`src/rtl/shift_frame_rx.sv`:
```
// shift_frame_rx: receives start/data/stop frames sampled on TICK and holds the last accepted word
// with a valid handshake and sticky framing and overrun flags.
module shift_frame_rx #(
    parameter int NBITS = 4
) (
    input  logic             CLK,
    input  logic             CLRN,
    input  logic             TICK,
    input  logic             SIN,
    input  logic             DIR,
    input  logic             ACK,
    input  logic             ERRCLR,
    output logic [NBITS-1:0] Q,
    output logic             VALID,
    output logic             BUSY,
    output logic             FERR,
    output logic             OVR
);
    localparam int CW = $clog2(NBITS + 1);

    typedef enum logic [1:0] {IDLE, DATA, STOP} state_t;

    state_t            state, state_n;
    logic [CW-1:0]     cnt, cnt_n;
    logic [NBITS-1:0]  sh, sh_n, q_n;
    logic              dir_r, dir_n, valid_n, ferr_n, ovr_n;
    logic              done, bad, load;

    always_ff @(posedge CLK or negedge CLRN) begin
        if (!CLRN) begin
            state <= IDLE;
            cnt   <= '0;
            sh    <= '0;
            dir_r <= 1'b0;
            Q     <= '0;
            VALID <= 1'b0;
            FERR  <= 1'b0;
            OVR   <= 1'b0;
        end else begin
            state <= state_n;
            cnt   <= cnt_n;
            sh    <= sh_n;
            dir_r <= dir_n;
            Q     <= q_n;
            VALID <= valid_n;
            FERR  <= ferr_n;
            OVR   <= ovr_n;
        end
    end

    always_comb begin
        state_n = state;
        cnt_n   = cnt;
        sh_n    = sh;
        dir_n   = dir_r;
        done    = (state == STOP) && TICK && SIN;
        bad     = (state == STOP) && TICK && !SIN;
        // an ACK in the completion cycle frees Q for the new word
        load    = done && (!VALID || ACK);
        if (TICK) begin
            case (state)
                IDLE: if (!SIN) begin
                    state_n = DATA;
                    cnt_n   = '0;
                    dir_n   = DIR;
                end
                DATA: begin
                    sh_n  = dir_r ? {sh[NBITS-2:0], SIN} : {SIN, sh[NBITS-1:1]};
                    cnt_n = cnt + 1'b1;
                    if (cnt == CW'(NBITS - 1)) state_n = STOP;
                end
                default: state_n = IDLE;
            endcase
        end
        q_n     = load ? sh : Q;
        valid_n = load ? 1'b1 : (ACK ? 1'b0 : VALID);
        ferr_n  = bad | (FERR & !ERRCLR);
        ovr_n   = (done & VALID & !ACK) | (OVR & !ERRCLR);
    end

    assign BUSY = (state != IDLE);
endmodule

```
`config.mk`:
```
export PLATFORM = asap7
export DESIGN_NAME = shift_frame_rx
export DESIGN_NICKNAME = d
export VERILOG_FILES = /design/src/rtl/shift_frame_rx.sv
export SDC_FILE = /design/constraint.sdc
export NUM_CORES = 1
export LEC_CHECK = 0
export BUFFER_PORTS_ARGS = -buffer_cell BUFx2_ASAP7_75t_R
export CAP_MARGIN = 20
export CORE_AREA = 1 1 5.9 6.1
export CORNER = BC
export CTS_BUF_LIST = BUFx8_ASAP7_75t_R
export DETAILED_ROUTE_END_ITERATION = 7
export DIE_AREA = 0 0 6.9 7.1
export GPL_TIMING_DRIVEN = 0
export PLACE_DENSITY = 0.83
export SYNTH_ARGS = -nofsm -noshare
export SYNTH_HDL_FRONTEND = slang
export SYNTH_SLANG_ARGS = --single-unit
```
`constraint.sdc`:
```
# times in ps, capacitances in fF
create_clock -name CLK -period 150 [get_ports CLK]
set_input_delay 15 -clock CLK [delete_from_list [all_inputs] [get_ports CLK]]
set_output_delay 15 -clock CLK [all_outputs]
set_load 2 [all_outputs]
```
### Word level (Yosys, flattened, before mapping)

Cells that the tools add are included.

| word-level totals | value |
|---|---|
| input port bits | 7 |
| word-level logic and storage cells | 46 |
| bits in registers | 17 |
| output and inout port bits | 8 |

| cells by class | value |
|---|---|
| bitwise operators | 7 |
| equal/unequal tests | 5 |
| reduce and logical (&&, ||, !) cells | 17 |
| add/sub/neg operators | 1 |
| mux-type cells | 8 |

Operators with widths:

| kind | number |
|---|---|
| $reduce_and 3->1 | 3 |
| $pmux 3 s2 | 1 |
| $reduce_bool 2->1 | 3 |
| $and 1x1->1 | 4 |
| $logic_and 1x1->1 | 4 |
| $logic_not 1->1 | 4 |
| $mux 2 | 2 |
| $mux 4 | 1 |
| $ne 2x2->1 const B | 2 |
| $pmux 2 s2 | 1 |
| $add 3x1->3 const B | 1 |
| $eq 3x2->1 const B | 1 |
| $mux 3 | 1 |
| $eq 2x1->1 const B | 1 |
| $eq 2x2->1 const B | 1 |
| $logic_not 2->1 | 1 |
| $mux 1 | 2 |
| $or 1x1->1 | 2 |
| $reduce_and 2->1 | 1 |
| $logic_or 1x1->1 | 1 |
| $not 1->1 | 1 |

### Logic depth before layout (Yosys ltp)

Gate-level depths: netlist of the first run.

| logic depth | value |
|---|---|
| depth after elaboration | 6 |
| mapped depth | 4 |
| gate-level depth less buffers | 3 |

### Worst setup path before layout of the first run

OpenSTA, ideal clock, no wires.

| path | value |
|---|---|
| path type | reg2reg |
| start point | register state[0] |
| end point | register cnt[2] |
| arrival | 125.3 ps |
| period minus slack after synthesis | 140.7 ps |
| data required time | 134.6 ps |
| setup time | 15.4 ps |
| stages on the path, launching flop included | 4 |
| buffers on the path | 1 |
| setup slack | 9.3 ps |
| path through | DFFASRHQNx1 > BUFx3 > OR5x1 > NAND3x1 |

| on the way | value |
|---|---|
| cells in the longest elaborated chain, start to end | 3 |
| elaborated cells between the ends (all ways) | 6 |
| classes of those cells | eq/ne (2); mux (1); reduce/logical (3) |

RTL lines:

| what | line | source |
|---|---|---|
| start, declared | 23 | `state_t state, state_n;` |
| start signal, assigned | 40 | `state <= state_n;` |
| $eq 2x1->1 / $logic_not 2->1 (equally long branches) | 61 | `case (state)` |
| $reduce_bool 2->1 (no line) / $ne 2x2->1 (equally long branches) | n/a |  |
| $reduce_and 3->1 (no line) | n/a |  |
| end signal, assigned | 41 | `cnt <= cnt_n;` |
| end, declared | 24 | `logic [CW-1:0] cnt, cnt_n;` |

Parallel ways exist; a longest one is shown, timed or not.
A chain may end at the register's enable or synchronous reset.

### Worst setup path in the final report of the first run

| path | value |
|---|---|
| start point | register state[0] |
| end point | output BUSY |

| on the way | value |
|---|---|
| cells in the longest elaborated chain, start to end | 1 |

RTL lines:

| what | line | source |
|---|---|---|
| $reduce_bool 2->1 | 81 | `assign BUSY = (state != IDLE);` |
| end, declared | 15 | `output logic BUSY,` |

No other way between the ends.

==> results.md, run 1 <==
* Global placer's final weighted congestion at 0.481
* Final TNS setup at 0 ps
* Maximum vdd ir drop at around 0.017 V
* IO Port Bufs at 13
* Gr usage total at between 6 and 7%
* DR iter-0 viols at 12
* ANT nets after route at 0
* Outcome: finished, final reports clean
* Vias per cell at around 5.8
* Fill count at roughly 120
* Cts bufs inserted at 3
* Synthesized instance count at 95
* CP Max Fanout at 10
* # rows at 18
* Root Buffer Master: BUFx8
* Number of global-route vias before repair at 943
* Most frequent cells in the layout: INVx1 (19), BUFx2 (19), DFFASRHQNx1 (17), TIEHIx1 (17), OA21x2 (14)
* Placed wire-length estimate at 181 um
* Fraction of registers with async set/reset at 100%
* Yosys cell types at 22
* Die Y-Extent at 7.10 um
* Static leakage at 8.11 nW
* Area Growth Syn to Fin at 28.8%
* Effective utilization at floorplan at roughly 56%
* Max Fclk at about 7 GHz
* Synthesis Warnings at 1
* H-tree depth at 1
* Clock transition at path regs at 11 ps
* Chip Width at 6.90 um
* Total routed wirelength at 242 um
* Mean Syn Cell Area at 0.140 sq um
* Critical path endpoint category: output pin
* Clk_skew at around 1.3 ps
* Die area at just under 50 sq um
* Actual slew at the worst max-slew pin at 37.4 ps
* Layout cell share with drive strength beyond 1 at 33.3%
* Total Power at a little over 0.0008 W
* Setup violators final at 0
* WP data required at ~140 ps
* Inserted Diodes at 0
* Maximum root-to-sink buffer count at 2
* Slew margin rel. at around nine tenths
* Startpoint types: flop
* First-pass GRT wire length at 408 um
* Worst Setup Path Type: reg -> out
* Top_reg_cell synth: DFFASRHQNx1
* DRC at 0
* Clk sinks at 17
* Final Slew Violations at 0
* PwrDens at 47900 nW/um^2
* RSZ-0062 raised after global routing: false
* HP Class: in -> reg
* Routed length per instance at 1.42 um
* Final cycle utilization of the critical path at 96.8%
* Fin. Hold Viols at 0
* TritonCTS clock tree: done
* First-pass DRT Iterations at 2
* Seq/Total Area, Yosys at about 49%
* Fin nets at between 100 and 150
* Max cap viols at 0
* Seq cells post-synth at 17
* Vias at ~1000
* Final min period at between 100 and 150 ps
* Worst Path Arrival at approximately 130 ps
* Core Region at 23.6 sq um
* GR Overflow Total at 0
* Clock Latency Late Sink at 33 ps
* Pin count of the biggest net entering global routing at 12
* Number of top-level pins at 15
* Synth Cell Area at 13.3 sq um
[state kept, by name, summed over array words and instances (netlist names)]
name,flops
FERR,1
OVR,1
Q,4
VALID,1
cnt,3
dir_r,1
sh,4
state,2
[cells in the mapped netlist, types with 3 or more instances]
master       number  share of area [%]
AND4x1            3                2.3
AO21x1            3                2.0
DFFASRHQNx1      17                 49
INVx1            18                5.9
NAND2x1           6                4.0
NOR2x1            5                3.3
OA21x2           14                 11
OAI21x1           3                2.6
OR3x1             6                4.0
OR5x1             5                4.4
[report_power, final]
part	internal [W]	switching, W
logic	0.000189	0.000190
clock network	0.0000921	0.0000563
registers	0.000248	0.0000450
total	0.000529	0.000291
[per-layer routing]
metal	global-route usage, %	wire length (um)	part of all wire [%]	vias to the layer above
M7	0	0	0	-
M6	0	0	0	0
M5	2.46	6	2.5	0
M4	2.42	23	9.5	11
M3	14.9	130	54	75
M2	12.4	81	33	528
M1	-	-	-	383
[repair_timing]
action                     in CTS  in global routing
resized for setup               0                  1
hold buffers                    5                  0
setup endpoints to repair       1                  1
setup buffers                   2                  0
hold endpoints to repair       20                  0
cloned                          0                  0
[stage by stage]
step	util (%)	hold WS [ps]	setup slack, ps	std cells	instance area, sq um
floorplan	-	-1.90	9.29	111	14.0
global placement	67.7	21.8	4.95	160	16.0
detailed placement	67.7	22.1	3.54	160	16.0
CTS	72.3	0.430	3.12	171	17.1
global route	72.4	0.405	1.73	171	17.1
finish	72.4	0.394	4.76	171	17.1
[critical path: stages, from the launching register on]
cell and delay [ps]:
DFFASRHQNx1 45, BUFx3 25, NAND2x1 10, BUFx2 16
[worst paths after layout]
path | start | endpoint | slack, ps | cells past startpoint
setup / recovery | state[0] | BUSY | 5 | 3
hold / removal | ERRCLR | OVR | 0.4 | 3
setup reg to reg | state[1] | cnt[2] | 6 | 4
hold reg to reg | FERR | FERR | 38 | 1
max in group asynchronous | CLRN | sh[1] | 107 | 4
min in group asynchronous | CLRN | state[1] | 6 | 3
[cells by family (layout without fill, tap and decap cells)]
family | Yosys count | count (layout) | share of synthesized area, %
buf+inv | 22 | 46 | 8.78
other cells | 1 | 17 | 0.329
flops | 17 | 17 | 48.5
simple gates | 33 | 33 | 24.6
compound gates | 22 | 22 | 17.8
[final cells by class]
| type | instances | area (sq um) | share of cell area (%) |
|---|---|---|---|
| tie cells | 17 | 0.744 | 4.35 |
| repair buffers | 20 | 1.49 | 8.70 |
| plain buffers | 4 | 0.394 | 2.30 |
| multi-input cells | 55 | 5.63 | 32.9 |
| well taps | 36 | 1.05 | 6.14 |
| flip-flops and latches | 17 | 6.44 | 37.7 |
| clock inverters | 1 | 0.0437 | 0.256 |
| clock buffers | 3 | 0.525 | 3.07 |
| inverters | 18 | 0.787 | 4.60 |
Note: power is estimated with default switching activity, not from simulation.
==> run 2: changes to the inputs <==
- clock period: 150 -> 160 ps (I/O delays scaled with it)
==> run 2 against run 1 <==
Against the previous run:
- the flow now finishes with violations (negative hold slack)
- critical path depth unchanged
- routed wire length down 2.5%
- clock power down 7%
- final cell count down 1.8%
- non-clock buffer count down 3
- total power down 7.1%
- first-iteration DRC count up 67%
- utilization down 1.0 points
- clock-buffer cell count unchanged
- hold slack worse by 0.75 ps
- critical path type unchanged
- highest routed layer unchanged
==> results.md, run 2 (synthesis results as in run 1) <==
* Critical-path cell list: BUFx3, NAND2x1, BUFx2
* PwrDens at 45200 nW/um^2 (-5.8%)
* Effective utilization at floorplan at 56.2% (unchanged)
* Clock Latency Late Sink at 33 ps (about the same)
* Biggest regs: Q x4, sh x4, cnt x3
* Total routed wirelength at 236 um (-2.5%)
* Outcome: finished, violations left
* Pre-CTS WS at 13.5 ps (+10.0 ps)
* DRC at 0 (unchanged)
* Post-CTS resize count at 0 (unchanged)
* Layout cell share with drive strength beyond 1 at 31.8% (-1.5 points)
* Startpoint types: flop
* Routed length per instance at 1.40 um (-0.74%)
* Fin. Hold Viols at 3 (+3)
* Inserted Diodes at 0 (unchanged)
* DR iter-0 viols at 20 (+8)
* Final TNS setup at 0 ps (unchanged)
* Fin nets at 140 (-2.1%)
* HP Class: in -> async
* R2R cell count at 3 (-1)
* Origin of the critical flop-to-flop path: state[0]
* Die area at 49.0 sq um (unchanged)
* Most frequent cells in the layout: INVx1 (19), BUFx2 (18), DFFASRHQNx1 (17), TIEHIx1 (17), OA21x2 (14)
* CP startpoint: state[0]
* Clk_skew at 1.11 ps (-0.186 ps)
* Setup crit end: BUSY
* Chip Width at 6.90 um (unchanged)
* ANT nets after route at 0 (unchanged)
* Cts bufs inserted at 3 (unchanged)
* Slew margin rel. at 82.9% (-5.4 points)
* GR Overflow Total at 0 (unchanged)
* RR Endpoint: cnt[2]
* Worst reg2reg setup slack at 12 ps (+6 ps)
* Commonest non-fill, non-tap cell in the layout: INVx1
* Area Growth Syn to Fin at 26.9%
* Clk sinks at 17 (unchanged)
* Worst Path Arrival at 139 ps (+9 ps)
* Actual slew at the worst max-slew pin at 54.7 ps (+17.3 ps)
* Vias per cell at 5.77 (-1.1%)
* Placed wire-length estimate at 181 um (unchanged)
* Max Fclk at 6.44 GHz
* CP Max Fanout at 10 (unchanged)
* TritonCTS clock tree: done
* Number of top-level pins at 15 (unchanged)
* Pin count of the biggest net entering global routing at 18 (+6)
* Final min period at 155 ps
* Final cycle utilization of the critical path at between 90% and 100%
* Static leakage at 7.90 nW (-2.6%)
* Core Region at 23.6 sq um (unchanged)
* Max cap viols at 0 (unchanged)
* RSZ-0062 raised after global routing: false
* Maximum root-to-sink buffer count at 2 (unchanged)
* Critical path endpoint category: output pin
* WP data required at 144 ps (+9 ps)
* Peak per-stage delay on the critical path at 52 ps (+6 ps)
* Setup violators final at 0 (unchanged)
* Gr usage total at 6.53% (-0.10 points)
* Die Y-Extent at 7.10 um (unchanged)
* Number of global-route vias before repair at 923 (-2.1%)
* # rows at 18 (unchanged)
* Clock transition at path regs at 10 ps (about the same)
* Global placer's final weighted congestion at 0.481 (unchanged)
* Final Slew Violations at 0 (unchanged)
* Root Buffer Master: BUFx8
* Worst Setup Path Type: reg -> out
* IO Port Bufs at 13 (unchanged)
* Maximum vdd ir drop at 0.0162 V (-6.9%)
* Fin Hold WS at -0.354 ps (-0.748 ps)
* Final worst slack at 4.82 ps (+0.0598 ps)
* First-pass GRT wire length at 402 um (-1.5%)
* Vias at 969 (-2.8%)
* First-pass DRT Iterations at 3 (+1)
* Failing checks: negative hold slack
* Slowest cell on crit path: DFFASRHQNx1
* H-tree depth at 1 (unchanged)
==> run 2: area by class of cell <==
| cell class | instances | area [sq um] |
|---|---|---|
| plain buffers | 4 | 0.379 |
| clock buffers | 3 | 0.525 |
| inverters | 18 | 0.787 |
| flip-flops and latches | 17 | 6.44 |
| multi-input cells | 55 | 5.63 |
| clock inverters | 1 | 0.0437 |
| repair buffers | 17 | 1.25 |
| tie cells | 17 | 0.744 |
| well taps | 36 | 1.05 |
| fillers | 125 | 6.77 |
==> run 2: critical path, delay by kind of cell (launching register included) <==
family / cells / cell delay (ps)
buf+inv: 2 / 43
flops: 1 / 52
simple gates: 1 / 10
==> run 2: through the flow <==
stage	instance area (sq um)	util [%]	power [W]	std cells	hold WS (ps)
finish	16.9	71.4	0.000761	168	-0.354
CTS	16.9	71.4	0.000762	168	0.752
global route	16.9	71.4	0.000786	168	0.980
global placement	16.0	67.7	0.000608	160	22.8
floorplan	14.0	-	0.000560	111	-0.903
detailed placement	16.0	67.7	0.000617	160	23.1
==> run 2: what timing repair did <==
item / in CTS / in global routing
setup buffers: 1 / 0
endpoints found under the hold margin: 20 / 0
endpoints found under the setup margin: 1 / 0
hold buffers: 3 / 0
==> run 2: worst min path at each step <==
| stage | from | endpoint | slack (ps) | cells after the start |
|---|---|---|---|---|
| floorplan | CLRN | FERR | -0.9 | 0 |
| global placement | CLRN | sh[1] | 23 | 1 |
| detailed placement | CLRN | sh[1] | 23 | 1 |
| CTS | CLRN | dir_r | 0.8 | 2 |
| global route | CLRN | sh[3] | 1 | 2 |
| finish | CLRN | sh[1] | -0.4 | 2 |
==> run 2: routing by layer <==
layer / routed length, um / GRT usage [%] / vias to the layer above / part of all wire [%]
M6: 0 / 0 / 0 / 0
M1: - / - / 377 / -
M7: 0 / 0 / - / 0
M2: 83 / 12.5 / 525 / 35
M3: 126 / 14.4 / 57 / 53
M4: 18 / 2.42 / 10 / 7.6
M5: 6 / 2.46 / 0 / 2.5
==> run 2: power by group <==
part	total (W)	internal (W)	switching, W
Clock	0.000138	0.0000863	0.0000516
Sequential	0.000276	0.000233	0.0000435
Combinational	0.000347	0.000172	0.000176
